### src/rtl/demux2_tdm.sv
// Two-channel bit-interleaved TDM demultiplexer with frame-sync lock.
// Even slots feed channel 1 and odd slots feed channel 2, MSB first. Both words are presented together on frame completion.

module demux2_tdm_lane #(
  parameter int WIDTH = 8
) (
  input  logic             clk,
  input  logic             rst_n,
  input  logic             restart,
  input  logic             shift,
  input  logic             din,
  output logic [WIDTH-1:0] word_nx
);
  logic [WIDTH-1:0] sr;

  // Value this lane will hold once the current bit has been taken in.
  assign word_nx = shift ? {sr[WIDTH-2:0], din} : sr;

  always_ff @(posedge clk) begin
    if (!rst_n)
      sr <= '0;
    else if (restart)
      sr <= shift ? {{(WIDTH-1){1'b0}}, din} : '0;
    else if (shift)
      sr <= word_nx;
  end
endmodule

module demux2_tdm #(
  parameter int WIDTH = 8
) (
  input  logic             clk,
  input  logic             rst_n,
  input  logic             in,
  input  logic             in_valid,
  input  logic             sync,
  output logic [WIDTH-1:0] out1,
  output logic [WIDTH-1:0] out2,
  output logic             out_valid,
  output logic             locked,
  output logic             frame_err
);
  localparam int SLOTS = 2 * WIDTH;
  localparam int CW    = $clog2(SLOTS);
  localparam logic [CW-1:0] LAST = CW'(SLOTS - 1);

  typedef enum logic {UNLOCKED, RUN} state_t;

  state_t                     state;
  logic   [CW-1:0]            cnt;
  logic                       accept, restart, sel;
  logic   [1:0][WIDTH-1:0]    word_nx;

  assign accept  = in_valid && (state == RUN || sync);
  // A sync anywhere but slot 0 of a running frame starts a fresh frame.
  assign restart = in_valid && sync && (state == UNLOCKED || cnt != '0);
  assign sel     = restart ? 1'b0 : cnt[0];

  for (genvar g = 0; g < 2; g++) begin : g_lane
    demux2_tdm_lane #(.WIDTH(WIDTH)) u_lane (
      .clk     (clk),
      .rst_n   (rst_n),
      .restart (restart),
      .shift   (accept && (sel == (g == 1))),
      .din     (in),
      .word_nx (word_nx[g])
    );
  end

  always_ff @(posedge clk) begin
    if (!rst_n) begin
      state     <= UNLOCKED;
      cnt       <= '0;
      out1      <= '0;
      out2      <= '0;
      out_valid <= 1'b0;
      locked    <= 1'b0;
      frame_err <= 1'b0;
    end else begin
      out_valid <= 1'b0;
      frame_err <= 1'b0;
      if (in_valid) begin
        case (state)
          UNLOCKED: if (sync) begin
            state  <= RUN;
            locked <= 1'b1;
            cnt    <= CW'(1);
          end
          RUN: begin
            if (restart) begin
              frame_err <= 1'b1;
              cnt       <= CW'(1);
            end else if (cnt == LAST) begin
              out1      <= word_nx[0];
              out2      <= word_nx[1];
              out_valid <= 1'b1;
              cnt       <= '0;
            end else begin
              cnt <= cnt + 1'b1;
            end
          end
          default: state <= UNLOCKED;
        endcase
      end
    end
  end
endmodule

### config.mk
export PLATFORM = asap7
export DESIGN_NAME = demux2_tdm
export DESIGN_NICKNAME = d
export VERILOG_FILES = /design/src/rtl/demux2_tdm.sv
export SDC_FILE = /design/constraint.sdc
export NUM_CORES = 1
export LEC_CHECK = 0
export BUFFER_PORTS_ARGS = -buffer_cell BUFx2_ASAP7_75t_R
export CAP_MARGIN = 10
export CORE_ASPECT_RATIO = 1.5
export CORE_MARGIN = 1.5
export CORE_UTILIZATION = 40
export CORNER = BC
export DETAILED_ROUTE_END_ITERATION = 8
export GPL_TIMING_DRIVEN = 1
export PLACE_DENSITY = 0.69
export SETUP_SLACK_MARGIN = 15.0
export SLEW_MARGIN = 0
export SYNTH_ARGS = -nofsm -noshare
export SYNTH_HDL_FRONTEND = slang
export SYNTH_SLANG_ARGS = --single-unit
### constraint.sdc
# times in ps, capacitances in fF
create_clock -name clk -period 350 [get_ports clk]
set_input_delay 70 -clock clk [delete_from_list [all_inputs] [get_ports clk]]
set_output_delay 70 -clock clk [all_outputs]
set_load 3 [all_outputs]
==> run_results.csv, run 1 <==
group,metric,value,unit
run_status,status,"completed",
placed_design,place_ws,108,ps
grt,grt_pass1_vias,1720,
power,p_leak,19.6,nW
worst_setup_path,rr_worst_depth,5,
layout,diodes,0,
cts,clock_latency,41,ps
synth,syn-num-nets,229,
grt,grt_pass1_wl,768,um
floorplan,fp.dieH,13.4,um
timing,whs,47.3,ps
timing,worst_slew_pin_slew,83.7,ps
power,power_density,10200,nW/um2
grt,m3_usage,9.37,%
worst_setup_path,reg2reg_from,"state",
layout,area_growth,11.5,%
timing,rsz0062_at_grt,"false",
timing,postLayoutSetupSlackWorst,106,ps
layout,fin_cells,314,
cts,cts_setup_buffers,0,
route,via_per_inst,5.96,
grt,use_m2,8.65,%
min_path,timing.hold.worst_endpoint,"locked",
floorplan,start_util,41.7,%
floorplan,core_area,68.5,um2
min_path,hp-class,"reg -> reg",
timing,slew_headroom,73.8,%
synth,yosysTopAreaCellShare,40.8,%
layout,drive_gt1_share,35.0,%
synth,syn_inst,224,
min_path,min_path_cells,2,
route,drc,0,
worst_setup_path,path_cells,"INVx1 > AO21x1 > BUFx3 > AND4x1 > OA21x2",
power,power,327,uW
grt,grt_util_all_layers,4.37,%
worst_setup_path,start_kind,"register",
floorplan,dieArea,132,um2
worst_setup_path,worstPathArrival,277,ps
floorplan,ios,24,
placed_design,place_area,31.0,um2
synth,ys_seq_area_share,40.8,%
placed_design,dp_cells,306,
grt,grt_max_degree,33,
timing,hold_violations,0,
cts,holdBufCountCts,0,
worst_setup_path,crit_path_max_fanout,18,
placed_design,gp_congestion,0.507,
route,antenna_left,0,
layout,final_util,46.5,%
placed_design,dp_hpwl,334,um
floorplan,num_rows,37,
grt,top_usage_layer,"M3",
cts,cts.sinks,40,
worst_setup_path,r2r-end,"g_lane[0].u_lane.sr[3]",
cts,cts-resized-gates,0,
layout,nets,244,
synth,synth_top_cell_by_area,"DFFHQNx1",
cts,clk_pin_slew,30,ps
synth,ys_ff_latch,40,
grt,grt.m4_usage,1.41,%
layout,fin_area,31.9,um2
route,route.detailed.wl_per_inst,1.46,um
timing,fmax,4090,MHz
placed_design,io_buffers,23,
power,ir_drop,2.03,mV
synth,syn_area,28.6,um2
synth,post_synth.cell_area_avg,0.128,um2
synth,synth_warnings,1,
min_path,min_from,"locked",
run,cap_violations,0,
route,routed_wl,457,um
timing,period_needed,244,ps
timing,setup_viol,0,
cts,numCtsBuffers,5,
cts,ctsHtreeMaxLevel,2,
worst_setup_path,critPathRequiredTime,382,ps
timing,drv_slew,0,
cts,clockRootBuffer,"BUFx2",
synth,synth_area_leaders,"DFFHQNx1 (41%), INVx1 (6.6%), OA21x2 (6.4%), AND2x2 (5.2%), AOI21x1 (4.5%)",
worst_setup_path,r2r_slack,106,ps
cts,ctsLongestPathBuffers,2,
synth,synth_cell_types,26,
route,drt-initial-drc-count,50,
worst_setup_path,criticalPathCategory,"reg -> reg",
floorplan,die_x,9.90,um
route,drt_first_pass_iters,2,
timing,skew,4.17,ps
timing,period_share,69.8,%
worst_setup_path,slowest_delay,66,ps
timing,tns,0,ps
cts,cts_tree,"built",
grt,grt_overflow_total,0,
worst_setup_path,endpoint_kind,"register",
worst_setup_path,critPathSlowestCell,"DFFHQNx1",
route,dr_total_vias,1871,
## critical path: cells and delay by family, from the launching register on
kind	cells	cell delay, ps
AOI/OAI and AO/OA	2	66
buffers and inverters	2	71
DFF	1	66
and+or+nand+nor	1	26
## how the worst max path moves through the flow
stage               slack, ps     start                     end
floorplan                 156  in_valid                 out1[0]
global placement          108      sync                 out1[2]
detailed placement        108      sync                 out1[2]
CTS                       110     state  g_lane[0].u_lane.sr[3]
global route               99     state  g_lane[0].u_lane.sr[4]
finish                    106     state  g_lane[0].u_lane.sr[3]
## cells by family after synthesis
group,after synthesis,share of synthesized area (%)
AOI/OAI and AO/OA,59,23.5
buffers and inverters,62,13.0
and+or+nand+nor,62,22.1
DFF,40,40.8
xor gates and xnor gates,1,0.561
## where the power goes
part           internal (mW)  switching, mW
logic                0.00995         0.0182
clock network         0.0607         0.0610
registers              0.174        0.00331
## final cells by class
class                           instances  area [um2]
Clock buffer                            7       0.831
Sequential cell                        40        11.7
Inverter                               44        1.98
Timing Repair Buffer                   26        1.94
Tap cell                               74        2.16
Multi-Input combinational cell        122        13.2
Clock inverter                          1       0.102
Fill cell                             365        36.6
## state kept, by name (all words and copies together) (netlist names)
register and cells:
g_lane.u_lane.sr 16, out1 8, out2 8, cnt 4, frame_err 1, locked 1
out_valid 1, state 1
## per-layer routing
layer	vias to the layer above	wire length (um)
M1	784	-
M2	996	177
M3	75	238
M4	16	26
M5	0	14
M6	0	0
M7	-	0
## synthesized netlist by cell type (all sizes together)
cell type and instances:
INV 44, DFFHQN 40, BUF 18, OA21 18, AND2 17, AOI21 11
AND4 10, AO21 10, NAND2 10, OA211 9, OR5 8, AO32 7
NAND3 7, AND3 6, NOR2 2, AO211 1, AO31 1, AOI211 1
OA31 1, OR2 1, OR4 1, XNOR2 1
## placed cells by master (no fill, tap or decap), drive strengths merged
| cell type | count |
|---|---|
| AND2 | 17 |
| AND3 | 6 |
| AND4 | 10 |
| AO21 | 10 |
| AO211 | 1 |
| AO31 | 1 |
| AO32 | 7 |
| AOI21 | 11 |
| AOI211 | 1 |
| BUF | 33 |
| DFFHQN | 40 |
| INV | 45 |
| NAND2 | 10 |
| NAND3 | 7 |
| NOR2 | 2 |
| OA21 | 18 |
| OA211 | 9 |
| OA31 | 1 |
| OR2 | 1 |
| OR4 | 1 |
| OR5 | 8 |
| XNOR2 | 1 |
Note: power is estimated with default switching activity, not from simulation.
==> run 2, diff against run 1 <==
==> constraint.sdc (replaced) <==
# times in ps, capacitances in fF
create_clock -name clk -period 253 [get_ports clk]
set_input_delay 50.6 -clock clk [delete_from_list [all_inputs] [get_ports clk]]
set_output_delay 50.6 -clock clk [all_outputs]
set_load 3 [all_outputs]
==> run_results.csv, run 2 (synthesis results as in run 1) <==
group,metric,value,unit
min_path,min_from,"rst_n",
placed_design,gp_congestion,0.516,
worst_setup_path,r2r-end,"g_lane[0].u_lane.sr[6]",
cts,ctsLongestPathBuffers,2,
run,cap_violations,0,
floorplan,start_util,41.7,%
worst_setup_path,critPathRequiredTime,285,ps
timing,period_needed,211,ps
timing,hold_violations,0,
layout,fillers,374,
route,detailroute.wirelength.m4,29,um
route,m3_length,241,um
cts,numCtsBuffers,5,
layout,multi_input_area,13.2,um2
cts,clk_pin_slew,27,ps
route,via_per_inst,5.95,
power,p_sw,111,uW
timing,slew_headroom,73.8,%
grt,grt_pass1_vias,1786,
layout,area_growth,10.9,%
route,drt-initial-drc-count,47,
power,ir_drop,3.06,mV
worst_setup_path,reg2reg_from,"state",
timing,setup_viol,0,
floorplan,ios,24,
grt,grt.m4_usage,1.32,%
power,p_comb_share,9.6,%
floorplan,dieArea,132,um2
power,p_leak,19.3,nW
layout,layout_commonest_cell,"INVx1",
cts,cts.sinks,40,
power,switching_share,26.8,%
grt,use_m2,8.63,%
route,dr_total_vias,1875,
route,antenna_left,0,
layout,diodes,0,
cts,cts_tree,"built",
route,route.detailed.wl_per_inst,1.46,um
timing,tns,0,ps
worst_setup_path,rr_worst_depth,5,
grt,top_usage_layer,"M3",
min_path,timing.hold.worst_endpoint,"g_lane[0].u_lane.sr[0]",
cts,holdBufCountCts,0,
worst_setup_path,r2r_slack,42,ps
layout,final_util,46.3,%
worst_setup_path,worstPathArrival,243,ps
timing,drv_slew,0,
route,drt_first_pass_iters,2,
layout,final_cell_mix,"INVx1 (43), DFFHQNx1 (40), BUFx2 (28), OA21x2 (18), AND2x2 (17)",
timing,worst_slew_pin_slew,83.9,ps
floorplan,fp.dieH,13.4,um
layout,largest-register,"g_lane.u_lane.sr",
floorplan,core_area,68.5,um2
min_path,hp-class,"in -> reg",
grt,grt_overflow_total,0,
power,power.internal,302,uW
layout,drive_gt1_share,35.3,%
floorplan,num_rows,37,
cts,ctsHtreeMaxLevel,2,
worst_setup_path,start_kind,"register",
grt,grt_util_all_layers,4.43,%
min_path,min_path_cells,2,
timing,rsz0062_at_grt,"false",
cts,clockRootBuffer,"BUFx2",
layout,final-seq-area,11.7,um2
timing,period_share,83.2,%
timing,skew,3.04,ps
route,drt-m2-wl,174,um
layout,largest_reg_flops,16,
placed_design,dp_hpwl,336,um
grt,grt_max_degree,33,
layout,nets,245,
cts,clock_latency,39,ps
route,drc,0,
worst_setup_path,criticalPathCategory,"reg -> reg",
power,power_density,13000,nW/um2
run_status,status,"completed",
cts,cts_setup_buffers,0,
cts,cts-resized-gates,0,
floorplan,die_x,9.90,um
route,routed_wl,461,um
power,pwr-share-seq,59.2,%
grt,grt_pass1_wl,780,um
worst_setup_path,crit_path_max_fanout,30,
grt,m3_usage,9.69,%
timing,fmax,4750,MHz
power,clkPwrFrac,31.2,%
worst_setup_path,endpoint_kind,"register",
layout,reg.largest.list,"g_lane.u_lane.sr: 16 flops, out1: 8 flops, out2: 8 flops",
placed_design,io_buffers,23,
-- run 2: cell count changes in the layout (fill, tap and decap cells not counted) --
cell / previous run / this run
BUFx12: 2 / 0
BUFx4f: 0 / 2
BUFx3: 3 / 4
INVx3: 0 / 1
INVx5: 2 / 1
-- run 2: final cells by class --
cell class / instances / area share [%]
multi-input combinational: 122 / 41.7
sequential: 40 / 36.8
tap: 74 / 6.80
timing repair buffer: 27 / 6.39
inverter: 44 / 6.25
clock buffer: 7 / 1.89
clock inverter: 1 / 0.230
-- run 2: power by group through the flow --
stage,registers [mW],logic [mW],clock network (mW)
final,0.245,0.0395,0.129
after global routing,0.245,0.0415,0.138
after CTS,0.245,0.0397,0.131
after detailed placement,0.254,0.0397,0
after global placement,0.254,0.0394,0
after floorplan,0.252,0.0397,0
-- run 2: metrics by stage --
stage / cell area [um2] / hold slack (ps) / std cells / power, mW / worst slack, ps
global route: 31.7 / 30.4 / 315 / 0.425 / 33.9
global placement: 31.0 / 47.1 / 307 / 0.294 / 45.3
floorplan: 28.6 / 47.9 / 224 / 0.292 / 78.0
detailed placement: 31.0 / 48.4 / 307 / 0.294 / 43.1
CTS: 31.7 / 31.3 / 315 / 0.415 / 44.0
finish: 31.7 / 31.6 / 315 / 0.413 / 42.4
-- run 2: routing by layer --
metal  vias to the layer above  share of wire, %
M1                         786                 -
M2                        1004                38
M3                          67                52
M4                          18               6.3
M5                           0               3.3
M6                           0                 0
M7                           -                 0
-- run 2: how the worst max path moves through the flow --
stage                  start                endpoint  cells after the start
global route           state  g_lane[0].u_lane.sr[3]                      5
global placement       state                 out1[0]                      5
floorplan           in_valid                 out1[0]                      7
CTS                    state                 out1[0]                      5
finish                 state  g_lane[0].u_lane.sr[6]                      5
detailed placement     state                 out1[0]                      5
-- run 2: critical path: stages (launching register included) --
cell	delay, ps
DFFHQNx1	65
INVx1	31
AO21x1	19
BUFx3	35
AND4x1	28
OA21x2	16
==> run 3, diff against run 2 <==
--- a/config.mk
+++ b/config.mk
@@ -5,6 +5,7 @@
 export SDC_FILE = /design/constraint.sdc
 export NUM_CORES = 1
 export LEC_CHECK = 0
+export ABC_AREA = 1
 export BUFFER_PORTS_ARGS = -buffer_cell BUFx2_ASAP7_75t_R
 export CAP_MARGIN = 10
 export CORE_ASPECT_RATIO = 1.5
@@ -13,7 +14,7 @@
 export CORNER = BC
 export DETAILED_ROUTE_END_ITERATION = 8
 export GPL_TIMING_DRIVEN = 1
-export PLACE_DENSITY = 0.69
+export PLACE_DENSITY = 0.71
 export SETUP_SLACK_MARGIN = 15.0
 export SLEW_MARGIN = 0
 export SYNTH_ARGS = -nofsm -noshare
==> constraint.sdc (replaced) <==
# times in ps, capacitances in fF
create_clock -name clk -period 193 [get_ports clk]
set_input_delay 38.6 -clock clk [delete_from_list [all_inputs] [get_ports clk]]
set_output_delay 38.6 -clock clk [all_outputs]
set_load 3 [all_outputs]
==> run_results.csv, run 3 <==
group,metric,value,unit
run_status,status,"completed",
synth,synthArstFlopShare,0,%
synth,ys_ff_latch,40,
synth,synth_top_cell_by_area,"DFFHQNx1",
synth,synth_ff_type,"DFFHQNx1",
cts,clk_pin_slew,24,ps
floorplan,dieArea,136,um2
synth,post_synth.cell_area_avg,0.123,um2
worst_setup_path,r2r_slack,25,ps
cts,cts_tree,"built",
cts,numCtsBuffers,5,
layout,largest_reg_flops,16,
layout,layout_commonest_cell,"INVx1",
timing,tns,0,ps
synth,synth_area_leaders,"DFFHQNx1 (39%), OAI21x1 (13%), NOR2x1 (11%), INVx1 (7.5%), AND2x2 (5.3%)",
grt,grt_pass1_wl,764,um
route,routed_wl,443,um
grt,grt_max_degree,21,
layout,nets,281,
route,detailroute.wirelength.m4,27,um
synth,yosysTopAreaCellShare,39.1,%
min_path,hp-class,"in -> reg",
synth,synth_cell_types,23,
min_path,min_path_cells,3,
cts,holdBufCountCts,0,
grt,grt_util_all_layers,4.42,%
cts,cts.sinks,40,
worst_setup_path,reg2reg_from,"cnt[1]",
synth,syn_inst,243,
synth,synth.top_cells.by_count,"INVx1 (51), DFFHQNx1 (40), NOR2x1 (39)",
synth,ys_seq_area_share,39.1,%
cts,ctsLongestPathBuffers,2,
worst_setup_path,criticalPathCategory,"reg -> reg",
cts,clockRootBuffer,"BUFx2",
grt,grt_overflow_total,0,
route,antenna_left,0,
placed_design,io_buffers,23,
placed_design,gp_congestion,0.493,
layout,diodes,0,
floorplan,core_area,72.0,um2
power,p_leak,20.5,nW
timing,hold_violations,0,
timing,setup_viol,0,
route,drt-m2-wl,155,um
synth,syn-num-nets,248,
power,power_density,15500,nW/um2
layout,area_growth,16.3,%
timing,drv_slew,0,
floorplan,fp.dieH,13.6,um
worst_setup_path,endpoint_kind,"register",
worst_setup_path,worstPathArrival,199,ps
placed_design,dp_hpwl,335,um
power,ir_drop,3.73,mV
timing,period_share,87.0,%
floorplan,die_x,10.0,um
timing,skew,3.08,ps
layout,reg.largest.list,"g_lane.u_lane.sr: 16 flops, out1: 8 flops, out2: 8 flops",
layout,final_util,48.2,%
worst_setup_path,crit_path_max_fanout,11,
route,route.detailed.wl_per_inst,1.25,um
route,via_per_inst,5.11,
layout,largest-register,"g_lane.u_lane.sr",
route,drc,0,
floorplan,ios,24,
run,cap_violations,0,
timing,period_needed,168,ps
synth,synth.most_common_cell,"INVx1",
layout,final_cell_mix,"INVx1 (51), NOR2x1 (39), DFFHQNx1 (39), OAI21x1 (32), BUFx2 (30)",
floorplan,num_rows,38,
cts,clock_latency,39,ps
timing,whs,13.2,ps
route,m3_length,235,um
power,power,538,uW
min_path,min_from,"rst_n",
floorplan,start_util,41.4,%
worst_setup_path,rr_worst_depth,7,
route,dr_total_vias,1805,
grt,grt_pass1_vias,1775,
synth,syn_area,29.8,um2
timing,rsz0062_at_grt,"false",
timing,slew_headroom,78.6,%
route,drt_first_pass_iters,2,
timing,worst_slew_pin_slew,68.4,ps
worst_setup_path,start_kind,"register",
worst_setup_path,r2r-end,"out1[7]",
synth,synth_warnings,1,
route,drt-initial-drc-count,39,
cts,ctsHtreeMaxLevel,2,
layout,drive_gt1_share,26.0,%
timing,fmax,5960,MHz
min_path,timing.hold.worst_endpoint,"out1[0]",
worst_setup_path,critPathRequiredTime,224,ps
run 3: cell types whose count changed in the layout (fill, tap and decap cells not counted), sizes merged, moves of 8 or more:
| cell | change |
|---|---|
| NOR2 | +40 |
| OAI21 | +32 |
| BUF | +10 |
| OA211 | -9 |
| AO21 | -8 |
| INV | +8 |
| OA21 | -17 |
| AND4 | -10 |
| OR5 | -8 |
run 3: per-layer routing:
layer	global-route usage [%]	vias up	part of all wire, %
M7	0	-	0
M6	0	0	0
M5	2.42	0	5.2
M4	1.62	21	6.1
M3	9.48	58	53
M2	8.04	934	35
M1	-	792	-
run 3: critical path: stages (launching register included):
cell      delay (ps)
DFFHQNx1          53
NOR2x1            24
NAND2x1           20
NOR2x2            10
OAI21x1            9
BUFx6f            19
NOR2x1            13
NOR2x1             8
run 3: report_power, final:
group	internal, mW	total, mW	switching, mW
sequential	0.314	0.318	0.00346
clock	0.0605	0.160	0.0991
combinational	0.0198	0.0611	0.0413
run 3: kinds of logic after synthesis:
logic type | Yosys count | synth area share, %
buf+inv | 63 | 11.4
compound gates | 48 | 18.5
simple gates | 90 | 29.9
xor+xnor | 2 | 1.08
flops | 40 | 39.1
run 3: area by class of cell:
| cell class | instances | area [um2] |
|---|---|---|
| clock buffers | 8 | 0.627 |
| inverters | 53 | 2.36 |
| fillers | 393 | 37.3 |
| flip-flops and latches | 40 | 11.7 |
| multi-input cells | 140 | 14.8 |
| repair buffers | 36 | 3.05 |
| well taps | 76 | 2.22 |
run 3: worst max path at each step:
stage	startpoint	endpoint	slack [ps]
after floorplan	state	cnt[3]	17
after global placement	in_valid	out1[0]	2
after detailed placement	state	out1[4]	-0.9
after CTS	state	out2[6]	15
after global routing	cnt[1]	out1[7]	19
final	cnt[1]	out1[7]	25
run 3: stage by stage:
step / cells / area [um2] / setup slack (ps)
floorplan: 243 / 29.8 / 16.8
global placement: 342 / 33.7 / 2.37
detailed placement: 342 / 33.7 / -0.946
CTS: 352 / 34.6 / 15.2
global route: 353 / 34.7 / 18.7
finish: 353 / 34.7 / 25.2
run 3: repair_timing:
action                     in CTS  in global routing
setup endpoints to repair      16                 15
pin swaps                       1                  0
setup buffers                   2                  1
resized for setup               0                  1
